<file path="config.mk">
export PLATFORM = ihp-sg13g2
export DESIGN_NAME = mem_port_arbiter_flat
export DESIGN_NICKNAME = d
export VERILOG_FILES = /design/src/rtl/mem_port_arbiter_if.sv /design/src/rtl/mem_port_arbiter.sv /design/src/flat_wrapper.sv
export SDC_FILE = /design/constraint.sdc
export NUM_CORES = 1
export LEC_CHECK = 0
export BUFFER_PORTS_ARGS = -buffer_cell sg13g2_buf_4
export CAP_MARGIN = 10
export CORE_UTILIZATION = 35
export CTS_BUF_LIST = sg13g2_buf_8 sg13g2_buf_16
export CTS_CLUSTER_DIAMETER = 100
export DETAILED_ROUTE_END_ITERATION = 6
export PLACE_DENSITY = 0.79
export SLEW_MARGIN = 20
export SYNTH_ARGS = -nofsm -noshare
export SYNTH_HDL_FRONTEND = slang
export SYNTH_SLANG_ARGS = --single-unit
</file>
<file path="constraint.sdc">
create_clock -name clk -period 1.05 [get_ports clk]
set_input_delay 0.315 -clock clk [delete_from_list [all_inputs] [get_ports clk]]
set_output_delay 0.315 -clock clk [all_outputs]
set_load 0.03 [all_outputs]
</file>
<file path="src/rtl/mem_port_arbiter_if.sv">
// Bundle of signals around the shared memory port.
//   CPU side : cpu_req/cpu_we/cpu_addr/cpu_wdata in, cpu_rdata/cpu_stall out
//   DMA side : dma_req/dma_we/dma_addr/dma_wdata in, dma_gnt/dma_rvalid/dma_rdata out
//   Memory   : mem_addr/mem_wd/mem_we out, mem_rd in (combinational read)
//   owner    : current port owner (0 = CPU, 1 = DMA)
// slave  = arbiter's view, master = view of the surrounding core/DMA/memory.
interface mem_port_arbiter_if #(
  parameter int ADDR_W = 32,
  parameter int DATA_W = 32
);
  logic              cpu_req;
  logic              cpu_we;
  logic [ADDR_W-1:0] cpu_addr;
  logic [DATA_W-1:0] cpu_wdata;
  logic [DATA_W-1:0] cpu_rdata;
  logic              cpu_stall;
  logic              dma_req;
  logic              dma_we;
  logic [ADDR_W-1:0] dma_addr;
  logic [DATA_W-1:0] dma_wdata;
  logic              dma_gnt;
  logic              dma_rvalid;
  logic [DATA_W-1:0] dma_rdata;
  logic [ADDR_W-1:0] mem_addr;
  logic [DATA_W-1:0] mem_wd;
  logic              mem_we;
  logic [DATA_W-1:0] mem_rd;
  logic              owner;

  modport slave (
    input  cpu_req, cpu_we, cpu_addr, cpu_wdata,
    output cpu_rdata, cpu_stall,
    input  dma_req, dma_we, dma_addr, dma_wdata,
    output dma_gnt, dma_rvalid, dma_rdata,
    output mem_addr, mem_wd, mem_we,
    input  mem_rd,
    output owner
  );

  modport master (
    output cpu_req, cpu_we, cpu_addr, cpu_wdata,
    input  cpu_rdata, cpu_stall,
    output dma_req, dma_we, dma_addr, dma_wdata,
    input  dma_gnt, dma_rvalid, dma_rdata,
    input  mem_addr, mem_wd, mem_we,
    output mem_rd,
    input  owner
  );
endinterface

</file>
<file path="src/rtl/mem_port_arbiter.sv">
// Two-requester arbiter for the unified memory of the multi-cycle MIPS core.
// The CPU owns the port by default; DMA gets bounded bursts of up to
// BURST_LEN beats, and is forced in after STARVE_LIMIT contended cycles.
// Ports:
//   clk   : rising-edge clock
//   reset : synchronous, active-high
//   bus   : mem_port_arbiter_if.slave (CPU, DMA and Memory signal groups)
module mem_port_arbiter #(
  parameter int ADDR_W       = 32,
  parameter int DATA_W       = 32,
  parameter int STARVE_LIMIT = 8,
  parameter int BURST_LEN    = 4
) (
  input  logic                 clk,
  input  logic                 reset,
  mem_port_arbiter_if.slave    bus
);

  localparam int SW = (STARVE_LIMIT > 1) ? $clog2(STARVE_LIMIT) : 1;
  localparam int BW = (BURST_LEN > 1)    ? $clog2(BURST_LEN)    : 1;
  localparam logic [SW-1:0] STARVE_MAX = SW'(STARVE_LIMIT - 1);
  localparam logic [BW-1:0] BEAT_MAX   = BW'(BURST_LEN - 1);

  typedef enum logic {S_CPU = 1'b0, S_DMA = 1'b1} state_t;

  state_t            state_q, state_d;
  logic [SW-1:0]     starve_q, starve_d;
  logic [BW-1:0]     beat_q, beat_d;
  logic              dma_rvalid_q, dma_rvalid_d;
  logic [DATA_W-1:0] dma_rdata_q, dma_rdata_d;
  logic              in_dma;
  logic              gnt;

  assign in_dma = (state_q == S_DMA);
  // Nothing is serviced during reset, so memory cannot be corrupted.
  assign gnt    = ~reset & bus.dma_req & in_dma;

  always_ff @(posedge clk) begin
    if (reset) begin
      state_q      <= S_CPU;
      starve_q     <= '0;
      beat_q       <= '0;
      dma_rvalid_q <= 1'b0;
      dma_rdata_q  <= '0;
    end else begin
      state_q      <= state_d;
      starve_q     <= starve_d;
      beat_q       <= beat_d;
      dma_rvalid_q <= dma_rvalid_d;
      dma_rdata_q  <= dma_rdata_d;
    end
  end

  always_comb begin
    state_d  = state_q;
    starve_d = starve_q;
    beat_d   = beat_q;
    case (state_q)
      S_CPU: begin
        // Holding beat_cnt at 0 here means every grant starts a fresh burst.
        beat_d = '0;
        if (!bus.dma_req) begin
          starve_d = '0;
        end else if (!bus.cpu_req || starve_q == STARVE_MAX) begin
          // Idle CPU cycle (port left idle this cycle) or starvation limit hit.
          state_d  = S_DMA;
          starve_d = '0;
        end else begin
          starve_d = starve_q + SW'(1);
        end
      end
      S_DMA: begin
        starve_d = '0;
        if (bus.dma_req && beat_q != BEAT_MAX) begin
          beat_d = beat_q + BW'(1);
        end else begin
          // Burst complete, or DMA went quiet: hand the port back.
          state_d = S_CPU;
          beat_d  = '0;
        end
      end
      default: begin
        state_d  = S_CPU;
        starve_d = '0;
        beat_d   = '0;
      end
    endcase
  end

  // Capture read data of an accepted DMA read beat; hold otherwise.
  always_comb begin
    dma_rvalid_d = gnt & ~bus.dma_we;
    dma_rdata_d  = dma_rvalid_d ? bus.mem_rd : dma_rdata_q;
  end

  assign bus.mem_addr   = in_dma ? bus.dma_addr  : bus.cpu_addr;
  assign bus.mem_wd     = in_dma ? bus.dma_wdata : bus.cpu_wdata;
  assign bus.mem_we     = ~reset & (in_dma ? (bus.dma_req & bus.dma_we)
                                           : (bus.cpu_req & bus.cpu_we));
  assign bus.cpu_rdata  = bus.mem_rd;
  assign bus.cpu_stall  = ~reset & bus.cpu_req & in_dma;
  assign bus.dma_gnt    = gnt;
  assign bus.dma_rvalid = dma_rvalid_q;
  assign bus.dma_rdata  = dma_rdata_q;
  assign bus.owner      = state_q;

endmodule

</file>
<file path="src/flat_wrapper.sv">
// flat-port wrapper written by rule: the top's interface ports become plain ports
module mem_port_arbiter_flat 
#(
  parameter int ADDR_W       = 32,
  parameter int DATA_W       = 32,
  parameter int STARVE_LIMIT = 8,
  parameter int BURST_LEN    = 4
)
  (clk, reset, bus_cpu_req, bus_cpu_we, bus_cpu_addr, bus_cpu_wdata, bus_cpu_rdata, bus_cpu_stall, bus_dma_req, bus_dma_we, bus_dma_addr, bus_dma_wdata, bus_dma_gnt, bus_dma_rvalid, bus_dma_rdata, bus_mem_addr, bus_mem_wd, bus_mem_we, bus_mem_rd, bus_owner);
  mem_port_arbiter_if #(.ADDR_W(ADDR_W), .DATA_W(DATA_W)) bus_i ();
  input  logic clk;
  input  logic reset;
  input wire logic [$bits(bus_i.cpu_req)-1:0] bus_cpu_req;
  input wire logic [$bits(bus_i.cpu_we)-1:0] bus_cpu_we;
  input wire logic [$bits(bus_i.cpu_addr)-1:0] bus_cpu_addr;
  input wire logic [$bits(bus_i.cpu_wdata)-1:0] bus_cpu_wdata;
  output wire logic [$bits(bus_i.cpu_rdata)-1:0] bus_cpu_rdata;
  output wire logic [$bits(bus_i.cpu_stall)-1:0] bus_cpu_stall;
  input wire logic [$bits(bus_i.dma_req)-1:0] bus_dma_req;
  input wire logic [$bits(bus_i.dma_we)-1:0] bus_dma_we;
  input wire logic [$bits(bus_i.dma_addr)-1:0] bus_dma_addr;
  input wire logic [$bits(bus_i.dma_wdata)-1:0] bus_dma_wdata;
  output wire logic [$bits(bus_i.dma_gnt)-1:0] bus_dma_gnt;
  output wire logic [$bits(bus_i.dma_rvalid)-1:0] bus_dma_rvalid;
  output wire logic [$bits(bus_i.dma_rdata)-1:0] bus_dma_rdata;
  output wire logic [$bits(bus_i.mem_addr)-1:0] bus_mem_addr;
  output wire logic [$bits(bus_i.mem_wd)-1:0] bus_mem_wd;
  output wire logic [$bits(bus_i.mem_we)-1:0] bus_mem_we;
  input wire logic [$bits(bus_i.mem_rd)-1:0] bus_mem_rd;
  output wire logic [$bits(bus_i.owner)-1:0] bus_owner;
  assign bus_i.cpu_req = bus_cpu_req;
  assign bus_i.cpu_we = bus_cpu_we;
  assign bus_i.cpu_addr = bus_cpu_addr;
  assign bus_i.cpu_wdata = bus_cpu_wdata;
  assign bus_cpu_rdata = bus_i.cpu_rdata;
  assign bus_cpu_stall = bus_i.cpu_stall;
  assign bus_i.dma_req = bus_dma_req;
  assign bus_i.dma_we = bus_dma_we;
  assign bus_i.dma_addr = bus_dma_addr;
  assign bus_i.dma_wdata = bus_dma_wdata;
  assign bus_dma_gnt = bus_i.dma_gnt;
  assign bus_dma_rvalid = bus_i.dma_rvalid;
  assign bus_dma_rdata = bus_i.dma_rdata;
  assign bus_mem_addr = bus_i.mem_addr;
  assign bus_mem_wd = bus_i.mem_wd;
  assign bus_mem_we = bus_i.mem_we;
  assign bus_i.mem_rd = bus_mem_rd;
  assign bus_owner = bus_i.owner;
  mem_port_arbiter #(.ADDR_W(ADDR_W), .DATA_W(DATA_W), .STARVE_LIMIT(STARVE_LIMIT), .BURST_LEN(BURST_LEN)) u_core (.clk(clk), .reset(reset), .bus(bus_i));
endmodule
</file>
==> results.toml, run 1 <==
[place]
place_congestion = 0.590
dp_hpwl_um = 16700
place_area_mm2 = 0.00932
place_inst = 562
port-buffer-count = 298

[floorplan]
fp.dieH_um = 151
taps = 0
boundaryPins = 299
rows = 30
dieArea_mm2 = 0.0227
start_util = 0.358
core_mm2 = 0.0131
die_w_um = 151

[worst_setup_path]
path_class = "reg2out"
path_common_cell = "buf_8"
crit_fanout = 7
required_ps = 730
cp_cell_sequence = "buf_1 -> buf_8 -> nand3b_1 -> a21oi_2 -> buf_8"
r2r_setup_slack_ps = -70
cp.arrival_ps = 910
worst_setup_path_start_kind = "register"
slowest_delay_ps = 240
cp-end-kind = "primary output"
cp_slowest_cell = "dfrbpq_2"

[global_routing]
antenna_found_initial = 0
grt_pass1_vias = 3024
grtUsageTotal = 0.106
grt_max_degree = 9
grt_first_pass_wirelength_um = 25300
overflow = 0

[drt]
dr_wl_metal3_um = 9490
first_pass_iters = 4
drt_wl_total_um = 19200
wl_metal4_um = 116
vias = 2784
ant_nets = 0
drc = 0
drt-initial-drc-count = 97
viasPerCell = 4.65
wire_per_inst_um = 32.1
drt-metal2-wl_um = 9610

[logic_synthesis]
synth-seq-cells = 39
synth_top_cell_by_area = "dfrbpq_1"
ys_warn_count = 1
syn_inst = 240
synthDistinctLibCells = 21
yosysSeqAreaShare = 0.409
yosysMostFrequentCell = "mux2_1"
synth_area_leaders = "dfrbpq_1 41%, mux2_1 37%, buf_1 6.4%, nor2b_1 6.2%, buf_16 2.9%"
synth_common_cells = "96 x mux2_1, 41 x buf_1, 39 x dfrbpq_1"
synth_area_mm2 = 0.00468
synthFlopType = "dfrbpq_1"
synth_top_area_frac = 0.409
avgSynthCellArea_um2 = 19.5

[timing]
fin_crit_ps = 1230
min_period_over_period = 1.17
hold_slack_ps = 276
setup_viol = 98
finalMaxSlewViolations = 0
drv_fanout = 0
hold_viol = 0
setup_slack_ps = -179
slew-limit-headroom = 0.929
skew_ps = 4.94
rsz0062_at_grt = "true"
max_clock_freq_mhz = 814
tightest_slew_ps = 178

[clock_network]
cts_max_level = 3
path_clk_slew_ps = 20
cts_sinks = 39
cts_tree = "done"
cts-root-buf = "buf_8"
ctsLongestPathBuffers = 2
numCtsBuffers = 9
worstSkewPairLatency_ps = 170

[final_layout]
layout-drive-gt1-share = 0.619
layout.cells.non_filler = 599
fillers = 499
stdcell_area_mm2 = 0.0105
area_delta_synth_final_pct = 125
n_antenna_cell = 0
final_util = 0.805
final_nets = 760

[power_and_ir_drop]
totalPowerFinal_mw = 4.60
p_per_area_mw_per_mm2 = 438
ir_worst_vdd_v = 0.00943
leakage_nw = 303

[job]
maxCapViolCount = 0

[outcome]
violations = "negative setup slack"
outcome = "complete, but fails checks"

[hold_path]
hp-class = "reg2reg"
## where the power goes
part	total, mW	internal [mW]	switching (mW)
sequential	2.06	2.05	0.0124
clock	1.05	0.648	0.400
combinational	1.50	0.909	0.586
## per-layer routing
| layer | share of wire | vias up | track usage |
|---|---|---|---|
| Metal1 | - | 1502 | - |
| Metal2 | 0.50 | 1270 | 0.247 |
| Metal3 | 0.49 | 12 | 0.182 |
| Metal4 | 0.0060 | 0 | 0 |
| Metal5 | 0 | - | 0 |
## critical path, delay by kind of cell (launching register included)
| family | cells | cell delay, ps |
|---|---|---|
| buf+inv | 3 | 290 |
| simple gates | 1 | 120 |
| compound gates | 1 | 90 |
| flops | 1 | 240 |
## cells in the final DEF, fill, tap and decap left out, types with 2 or more instances in the layout
cell type    n
buf_4      274
mux2_1      77
buf_8       62
tiehi       39
dfrbpq_1    38
nor2b_1     32
mux2_2      19
buf_1       14
inv_1       10
buf_16       9
nand3b_1     3
nor3_1       3
buf_2        3
nand3_1      2
xnor2_1      2
nor2_1       2
## flip-flops by register name, indices dropped and copies added (netlist names)
register and count:
u_core.starve_q 3, u_core.bus.dma_rdata 32, u_core.bus.dma_rvalid 1, u_core.bus.owner 1, u_core.beat_q 2
## kinds of logic (layout without fill, tap and decap cells)
group / count (synthesis) / in the layout / synth area share
other cells: 1 / 39 / 0.00155
flops: 39 / 39 / 0.409
compound gates: 4 / 4 / 0.00854
mux: 96 / 96 / 0.373
xor+xnor: 2 / 2 / 0.00621
simple gates: 46 / 46 / 0.0912
buf+inv: 52 / 373 / 0.111
## per-stage QoR
| stage | TNS, ps | setup slack [ps] |
|---|---|---|
| finish | -11230 | -179 |
| global route | -17050 | -235 |
| CTS | -10100 | -155 |
| detailed placement | -2010 | -114 |
| global placement | -2010 | -89.0 |
| floorplan | -5280 | -65.3 |
## layout make-up
type | instances | area, µm² | share of cell area
sequential | 39 | 1910 | 0.182
multi-input combinational | 148 | 2280 | 0.217
tie | 39 | 283 | 0.0269
timing repair buffer | 353 | 5760 | 0.548
inverter | 4 | 23.6 | 0.00224
clock buffer | 9 | 212 | 0.0202
clock inverter | 7 | 38.1 | 0.00363
## worst paths after layout
| check | startpoint | endpoint | cells after the start |
|---|---|---|---|
| min | u_core.beat_q[0]$_SDFF_PP0_ | u_core.beat_q[0]$_SDFF_PP0_ | 1 |
| min reg2reg | u_core.beat_q[0]$_SDFF_PP0_ | u_core.beat_q[0]$_SDFF_PP0_ | 1 |
| max reg2reg | u_core.bus.owner$_SDFF_PP0_ | u_core.bus.dma_rdata[3]$_SDFFE_PP0P_ | 6 |
| max | u_core.bus.owner$_SDFF_PP0_ | bus_mem_we | 5 |
## what timing repair did
action	4_1_cts	5_1_grt
setup buffers	16	5
setup endpoints to repair	85	101
pin swaps	2	1
hold buffers	0	0
gates resized for setup	37	39
Power figures use the tool's default switching activity.
==> run 2, diff against run 1 <==
--- a/config.mk
+++ b/config.mk
@@ -5,13 +5,16 @@
 export SDC_FILE = /design/constraint.sdc
 export NUM_CORES = 1
 export LEC_CHECK = 0
+export ABC_AREA = 1
 export BUFFER_PORTS_ARGS = -buffer_cell sg13g2_buf_4
 export CAP_MARGIN = 10
-export CORE_UTILIZATION = 35
+export CORE_ASPECT_RATIO = 0.6
+export CORE_UTILIZATION = 36
 export CTS_BUF_LIST = sg13g2_buf_8 sg13g2_buf_16
 export CTS_CLUSTER_DIAMETER = 100
 export DETAILED_ROUTE_END_ITERATION = 6
-export PLACE_DENSITY = 0.79
+export PLACE_DENSITY = 0.78
+export RECOVER_POWER = 25
 export SLEW_MARGIN = 20
 export SYNTH_ARGS = -nofsm -noshare
 export SYNTH_HDL_FRONTEND = slang
==> run 2 against run 1 <==
The flow still finishes with violations (negative setup slack). Synthesized cell count increased by 43%. Clock-buffer cell count unchanged. Sequential power about the same.
==> results.toml, run 2 <==
[logic_synthesis]
synth-seq-cells = 39
synth_area_leaders = "dfrbpq_1 37%, mux2_1 22%, nand2b_2 8.1%, nand3_1 5.7%, nor2b_1 5.6%"
synth_top_area_frac = 0.367
ys_warn_count = 1
synth_common_cells = "64 x mux2_1, 39 x buf_1, 39 x dfrbpq_1, 39 x inv_1, 35 x nand2_1"
synth_top_cell_by_area = "dfrbpq_1"
synth_area_mm2 = 0.00521
yosysSeqAreaShare = 0.367
yosysMostFrequentCell = "mux2_1"
synthFlopType = "dfrbpq_1"
avgSynthCellArea_um2 = 15.2
syn_inst = 343
synthDistinctLibCells = 22

[drt]
drc = 0
wire_per_inst_um = 31.6
drt-metal2-wl_um = 13000
drt_wl_total_um = 22100
dr_wl_metal3_um = 8770
ant_nets = 0
vias = 3391
wl_metal4_um = 286
first_pass_iters = 4
drt-initial-drc-count = 197
viasPerCell = 4.85

[outcome]
violations = "negative setup slack"
outcome = "complete, but fails checks"

[global_routing]
antenna_found_initial = 0
overflow = 0
grt_first_pass_wirelength_um = 29500
grtUsageTotal = 0.112
grt_max_degree = 9
grt_pass1_vias = 3624

[power_and_ir_drop]
p_seq_frac = 0.436
p_clk_frac = 0.218
sw_frac_of_total = 0.224
p_per_area_mw_per_mm2 = 411
p_int_mw = 3.66
totalPowerFinal_mw = 4.72
p_sw_mw = 1.06
leakage_nw = 329
comb_power_share = 0.346
ir_worst_vdd_v = 0.00279

[final_layout]
final_common_cell = "buf_4"
layout-drive-gt1-share = 0.637
area_delta_synth_final_pct = 120
n_antenna_cell = 0
largest_reg_flops = 32
final_cell_mix = "265 x buf_4, 63 x buf_8, 49 x mux2_2"
final_nets = 866

[place]
dp_hpwl_um = 18900
port-buffer-count = 298
place_congestion = 0.578
pre_cts_ws_ps = -260

[hold_path]
min_from = "u_core.beat_q[0]$_SDFF_PP0_"
hp-class = "reg2reg"

[floorplan]
die_w_um = 190
dieArea_mm2 = 0.0244
fp.dieH_um = 128
start_util = 0.370
boundaryPins = 299
taps = 0
core_mm2 = 0.0141
rows = 24

[clock_network]
cts_tree = "done"
cts_max_level = 3
cts-root-buf = "buf_8"
path_clk_slew_ps = 30
postCtsHoldBufs = 0
numCtsBuffers = 9
ctsLongestPathBuffers = 2
cts_sinks = 39
worstSkewPairLatency_ps = 170

[timing]
tightest_slew_ps = 205
rsz0062_at_grt = "true"
finalMaxSlewViolations = 0
skew_ps = 3.07
min_period_over_period = 1.20
fin_crit_ps = 1260
finalSetupTns_ps = -16150
slew-limit-headroom = 0.918
drv_fanout = 0
setup_viol = 100
hold_viol = 0
max_clock_freq_mhz = 794
setup_slack_ps = -209

[worst_setup_path]
required_ps = 730
worst_setup_path_start_kind = "register"
path_class = "reg2out"
cp-startpoint = "u_core.bus.owner$_SDFF_PP0_"
cp.arrival_ps = 940
r2r_setup_slack_ps = -180
crit_fanout = 5
cp-end-kind = "primary output"
crit_end = "bus_mem_addr[15]"
reg2reg_depth = 10
r2r_end = "u_core.bus.dma_rdata[21]$_SDFFE_PP0P_"
r2r_start = "u_core.bus.owner$_SDFF_PP0_"

[job]
maxCapViolCount = 0
## run 2: cell count changes after synthesis, moves of 2 or more
cell      before  now
inv_1          4   39
nand2_1        1   35
mux2_1        96   64
nand3_1        2   33
nand2b_2       0   29
buf_2          2    9
nand2b_1       0    4
buf_16         3    0
nand3b_1       3    0
buf_1         41   39
buf_8          2    4
o21ai_1        1    3
## run 2: critical path, cell delays in order (launching register included)
cell and delay, ps:
dfrbpq_2 240, buf_8 100, buf_1 80, buf_8 70, mux2_2 180, buf_8 90
## run 2: cells by family after synthesis
group                  after synthesis  share of synthesized area
AND/OR/NAND/NOR                    141                      0.265
flip-flops                          39                      0.367
AO/OA/AOI/OAI                        5                    0.00870
buffers and inverters               92                      0.132
multiplexers                        64                      0.223
other                                1                    0.00139
XOR/XNOR                             1                    0.00279
## run 2: how the worst min path moves through the flow
stage	to	slack [ps]	depth (start not counted)
global placement	u_core.beat_q[0]$_SDFF_PP0_	240	1
global route	u_core.beat_q[0]$_SDFF_PP0_	280	1
finish	u_core.beat_q[0]$_SDFF_PP0_	260	1
detailed placement	u_core.beat_q[0]$_SDFF_PP0_	260	1
floorplan	u_core.beat_q[0]$_SDFF_PP0_	230	1
CTS	u_core.beat_q[0]$_SDFF_PP0_	270	1
## run 2: through the flow
step	instance area (µm²)	std cells	util	hold WS, ps
floorplan	5670	381	-	230
global placement	10000	674	0.712	240
detailed placement	10000	675	0.712	261
CTS	11000	696	0.780	269
global route	11500	699	0.816	279
finish	11500	699	0.816	261
## run 2: repair_timing
item                       CTS  global route
setup endpoints to repair   88           106
setup buffers               11             6
pin swaps                    1             0
resized for setup           68            45
## run 2: layout make-up
cell class	count	area (µm²)
fillers	513	2590
multi-input cells	211	2730
repair buffers	360	6070
inverters	40	254
clock inverters	1	5.44
flip-flops and latches	39	1910
tie cells	39	283
clock buffers	9	212
## run 2: metal layers
metal / vias up / GRT usage / part of all wire
Metal5: - / 0 / 0
Metal4: 0 / 0 / 0.013
Metal3: 47 / 0.173 / 0.40
Metal2: 1578 / 0.291 / 0.59
Metal1: 1766 / - / -
## run 2: power groups by stage
stage	Sequential (mW)	Clock (mW)	Combinational (mW)
2_1_floorplan	2.09	0	0.609
3_3_place_gp	2.07	0	1.37
4_1_cts	2.06	1.04	1.53
3_5_place_dp	2.07	0	1.39
5_1_grt	2.06	1.09	1.70
6_report	2.06	1.03	1.64
==> run 3, diff against run 2 <==
--- a/config.mk
+++ b/config.mk
@@ -13,7 +13,8 @@
 export CTS_BUF_LIST = sg13g2_buf_8 sg13g2_buf_16
 export CTS_CLUSTER_DIAMETER = 100
 export DETAILED_ROUTE_END_ITERATION = 6
-export PLACE_DENSITY = 0.78
+export MAX_ROUTING_LAYER = Metal4
+export PLACE_DENSITY = 0.88
 export RECOVER_POWER = 25
 export SLEW_MARGIN = 20
 export SYNTH_ARGS = -nofsm -noshare
==> run 3 against run 2 <==
The flow still finishes with violations (negative setup slack). Fmax rose by 4.6%. Combinational power fell by 5%. Final area fell by 3.8%. Critical path depth fell by 1. Routed wire length rose by 3.4%. Critical endpoint is now bus_mem_addr[27]. Highest routed layer unchanged.
==> results.toml, run 3 (synthesis gave the netlist of run 2 again) <==
[floorplan]
taps = 0
boundaryPins = 299
die_w_um = 190
dieArea_mm2 = 0.0244
rows = 24
core_mm2 = 0.0141
start_util = 0.370
fp.dieH_um = 128

[power_and_ir_drop]
p_int_mw = 3.62
p_per_area_mw_per_mm2 = 425
sw_frac_of_total = 0.228
ir_worst_vdd_v = 0.00411
comb_power_share = 0.334
totalPowerFinal_mw = 4.69
p_clk_frac = 0.228
p_seq_frac = 0.439
leakage_nw = 334
p_sw_mw = 1.07

[clock_network]
cts_max_level = 3
cts_tree = "done"
path_clk_slew_ps = 30
ctsLongestPathBuffers = 2
cts-root-buf = "buf_8"
numCtsBuffers = 9
worstSkewPairLatency_ps = 170
cts_sinks = 39
postCtsHoldBufs = 0

[drt]
drc = 0
wl_metal4_um = 451
drt_wl_total_um = 22800
wire_per_inst_um = 32.9
first_pass_iters = 4
vias = 3461
drt-metal2-wl_um = 13600
drt-initial-drc-count = 196
dr_wl_metal3_um = 8810
viasPerCell = 4.99
topRoutingLayerUsed = "Metal4"
ant_nets = 0

[worst_setup_path]
path_common_cell = "buf_8"
crit_buf_inv = 3
required_ps = 730
cp.arrival_ps = 890
worst_setup_path_start_kind = "register"
slowest_delay_ps = 220
cp_cell_sequence = "buf_8 -> buf_16 -> mux2_2 -> buf_8"
cp_slowest_cell = "dfrbpq_2"
cp-end-kind = "primary output"
critical_path.top_delay_family = "buffers and inverters"
path_class = "reg2out"
crit_fanout = 8

[global_routing]
overflow = 0
antenna_found_initial = 0
grt_first_pass_wirelength_um = 30200
grt_max_degree = 9
grtUsageTotal = 0.161
grt_pass1_vias = 3684

[place]
dp_hpwl_um = 19700
port-buffer-count = 298
pre_cts_ws_ps = -213
place_congestion = 0.763

[outcome]
violations = "negative setup slack"
outcome = "complete, but fails checks"

[timing]
setup_viol = 97
drv_fanout = 0
hold_viol = 0
tightest_slew_ps = 192
min_period_over_period = 1.15
rsz0062_at_grt = "true"
fin_crit_ps = 1200
setup_slack_ps = -153
max_clock_freq_mhz = 831
skew_ps = 1.97
slew-limit-headroom = 0.924
finalMaxSlewViolations = 0

[final_layout]
layout-drive-gt1-share = 0.635
n_antenna_cell = 0
final_cell_mix = "266 x buf_4, 61 x buf_8, 49 x mux2_2"
area_delta_synth_final_pct = 112
final_nets = 854
fillers = 575
largest_reg_flops = 32
final_common_cell = "buf_4"

[hold_path]
hp-class = "reg2reg"

[job]
maxCapViolCount = 0
-- run 3: worst reg2reg max path, delay by kind of cell (launching register included) --
family | cells | stage delay (ps)
buffers and inverters | 4 | 390
and+or+nand+nor | 5 | 370
DFF | 1 | 220
-- run 3: through the flow --
stage | area [µm²] | hold WS (ps) | TNS (ps) | util | cells
final | 11000 | 256 | -8800 | 0.784 | 693
after global routing | 11000 | 276 | -13780 | 0.784 | 693
after CTS | 10600 | 260 | -8870 | 0.752 | 691
after detailed placement | 9970 | 252 | -6870 | 0.709 | 671
after global placement | 9970 | 243 | -6180 | 0.709 | 671
after floorplan | 5670 | 230 | -248 | - | 381
-- run 3: final timing paths --
check / start / slack [ps] / endpoint / cells past startpoint
max: u_core.bus.owner$_SDFF_PP0_ / -150 / bus_mem_addr[27] / 4
min: u_core.beat_q[0]$_SDFF_PP0_ / 260 / u_core.beat_q[0]$_SDFF_PP0_ / 1
max reg2reg: u_core.bus.owner$_SDFF_PP0_ / -50 / u_core.bus.dma_rdata[15]$_SDFFE_PP0P_ / 9
min reg2reg: u_core.beat_q[0]$_SDFF_PP0_ / 260 / u_core.beat_q[0]$_SDFF_PP0_ / 1
-- run 3: power groups by stage --
stage	logic [mW]	clock network, mW	registers (mW)
after floorplan	0.609	0	2.09
after global placement	1.37	0	2.07
after detailed placement	1.39	0	2.07
after CTS	1.48	1.07	2.06
after global routing	1.63	1.14	2.06
final	1.56	1.07	2.06
-- run 3: metal layers --
metal / GRT usage / up-vias
Metal5: - / -
Metal4: 0.00210 / 0
Metal3: 0.175 / 48
Metal2: 0.300 / 1664
Metal1: - / 1749
-- run 3: cell type report --
class,instances,area [µm²],share of cell area
multi-input combinational,211,2750,0.249
clock inverter,7,38.1,0.00345
inverter,40,254,0.0230
tie,39,283,0.0257
clock buffer,9,212,0.0192
timing repair buffer,348,5580,0.506
sequential,39,1910,0.173
-- run 3: timing repair --
action                                  4_1_cts  5_1_grt
resized for setup                            37       51
setup buffers                                 4        2
pin swaps                                     2        3
endpoints found under the setup margin       88      101
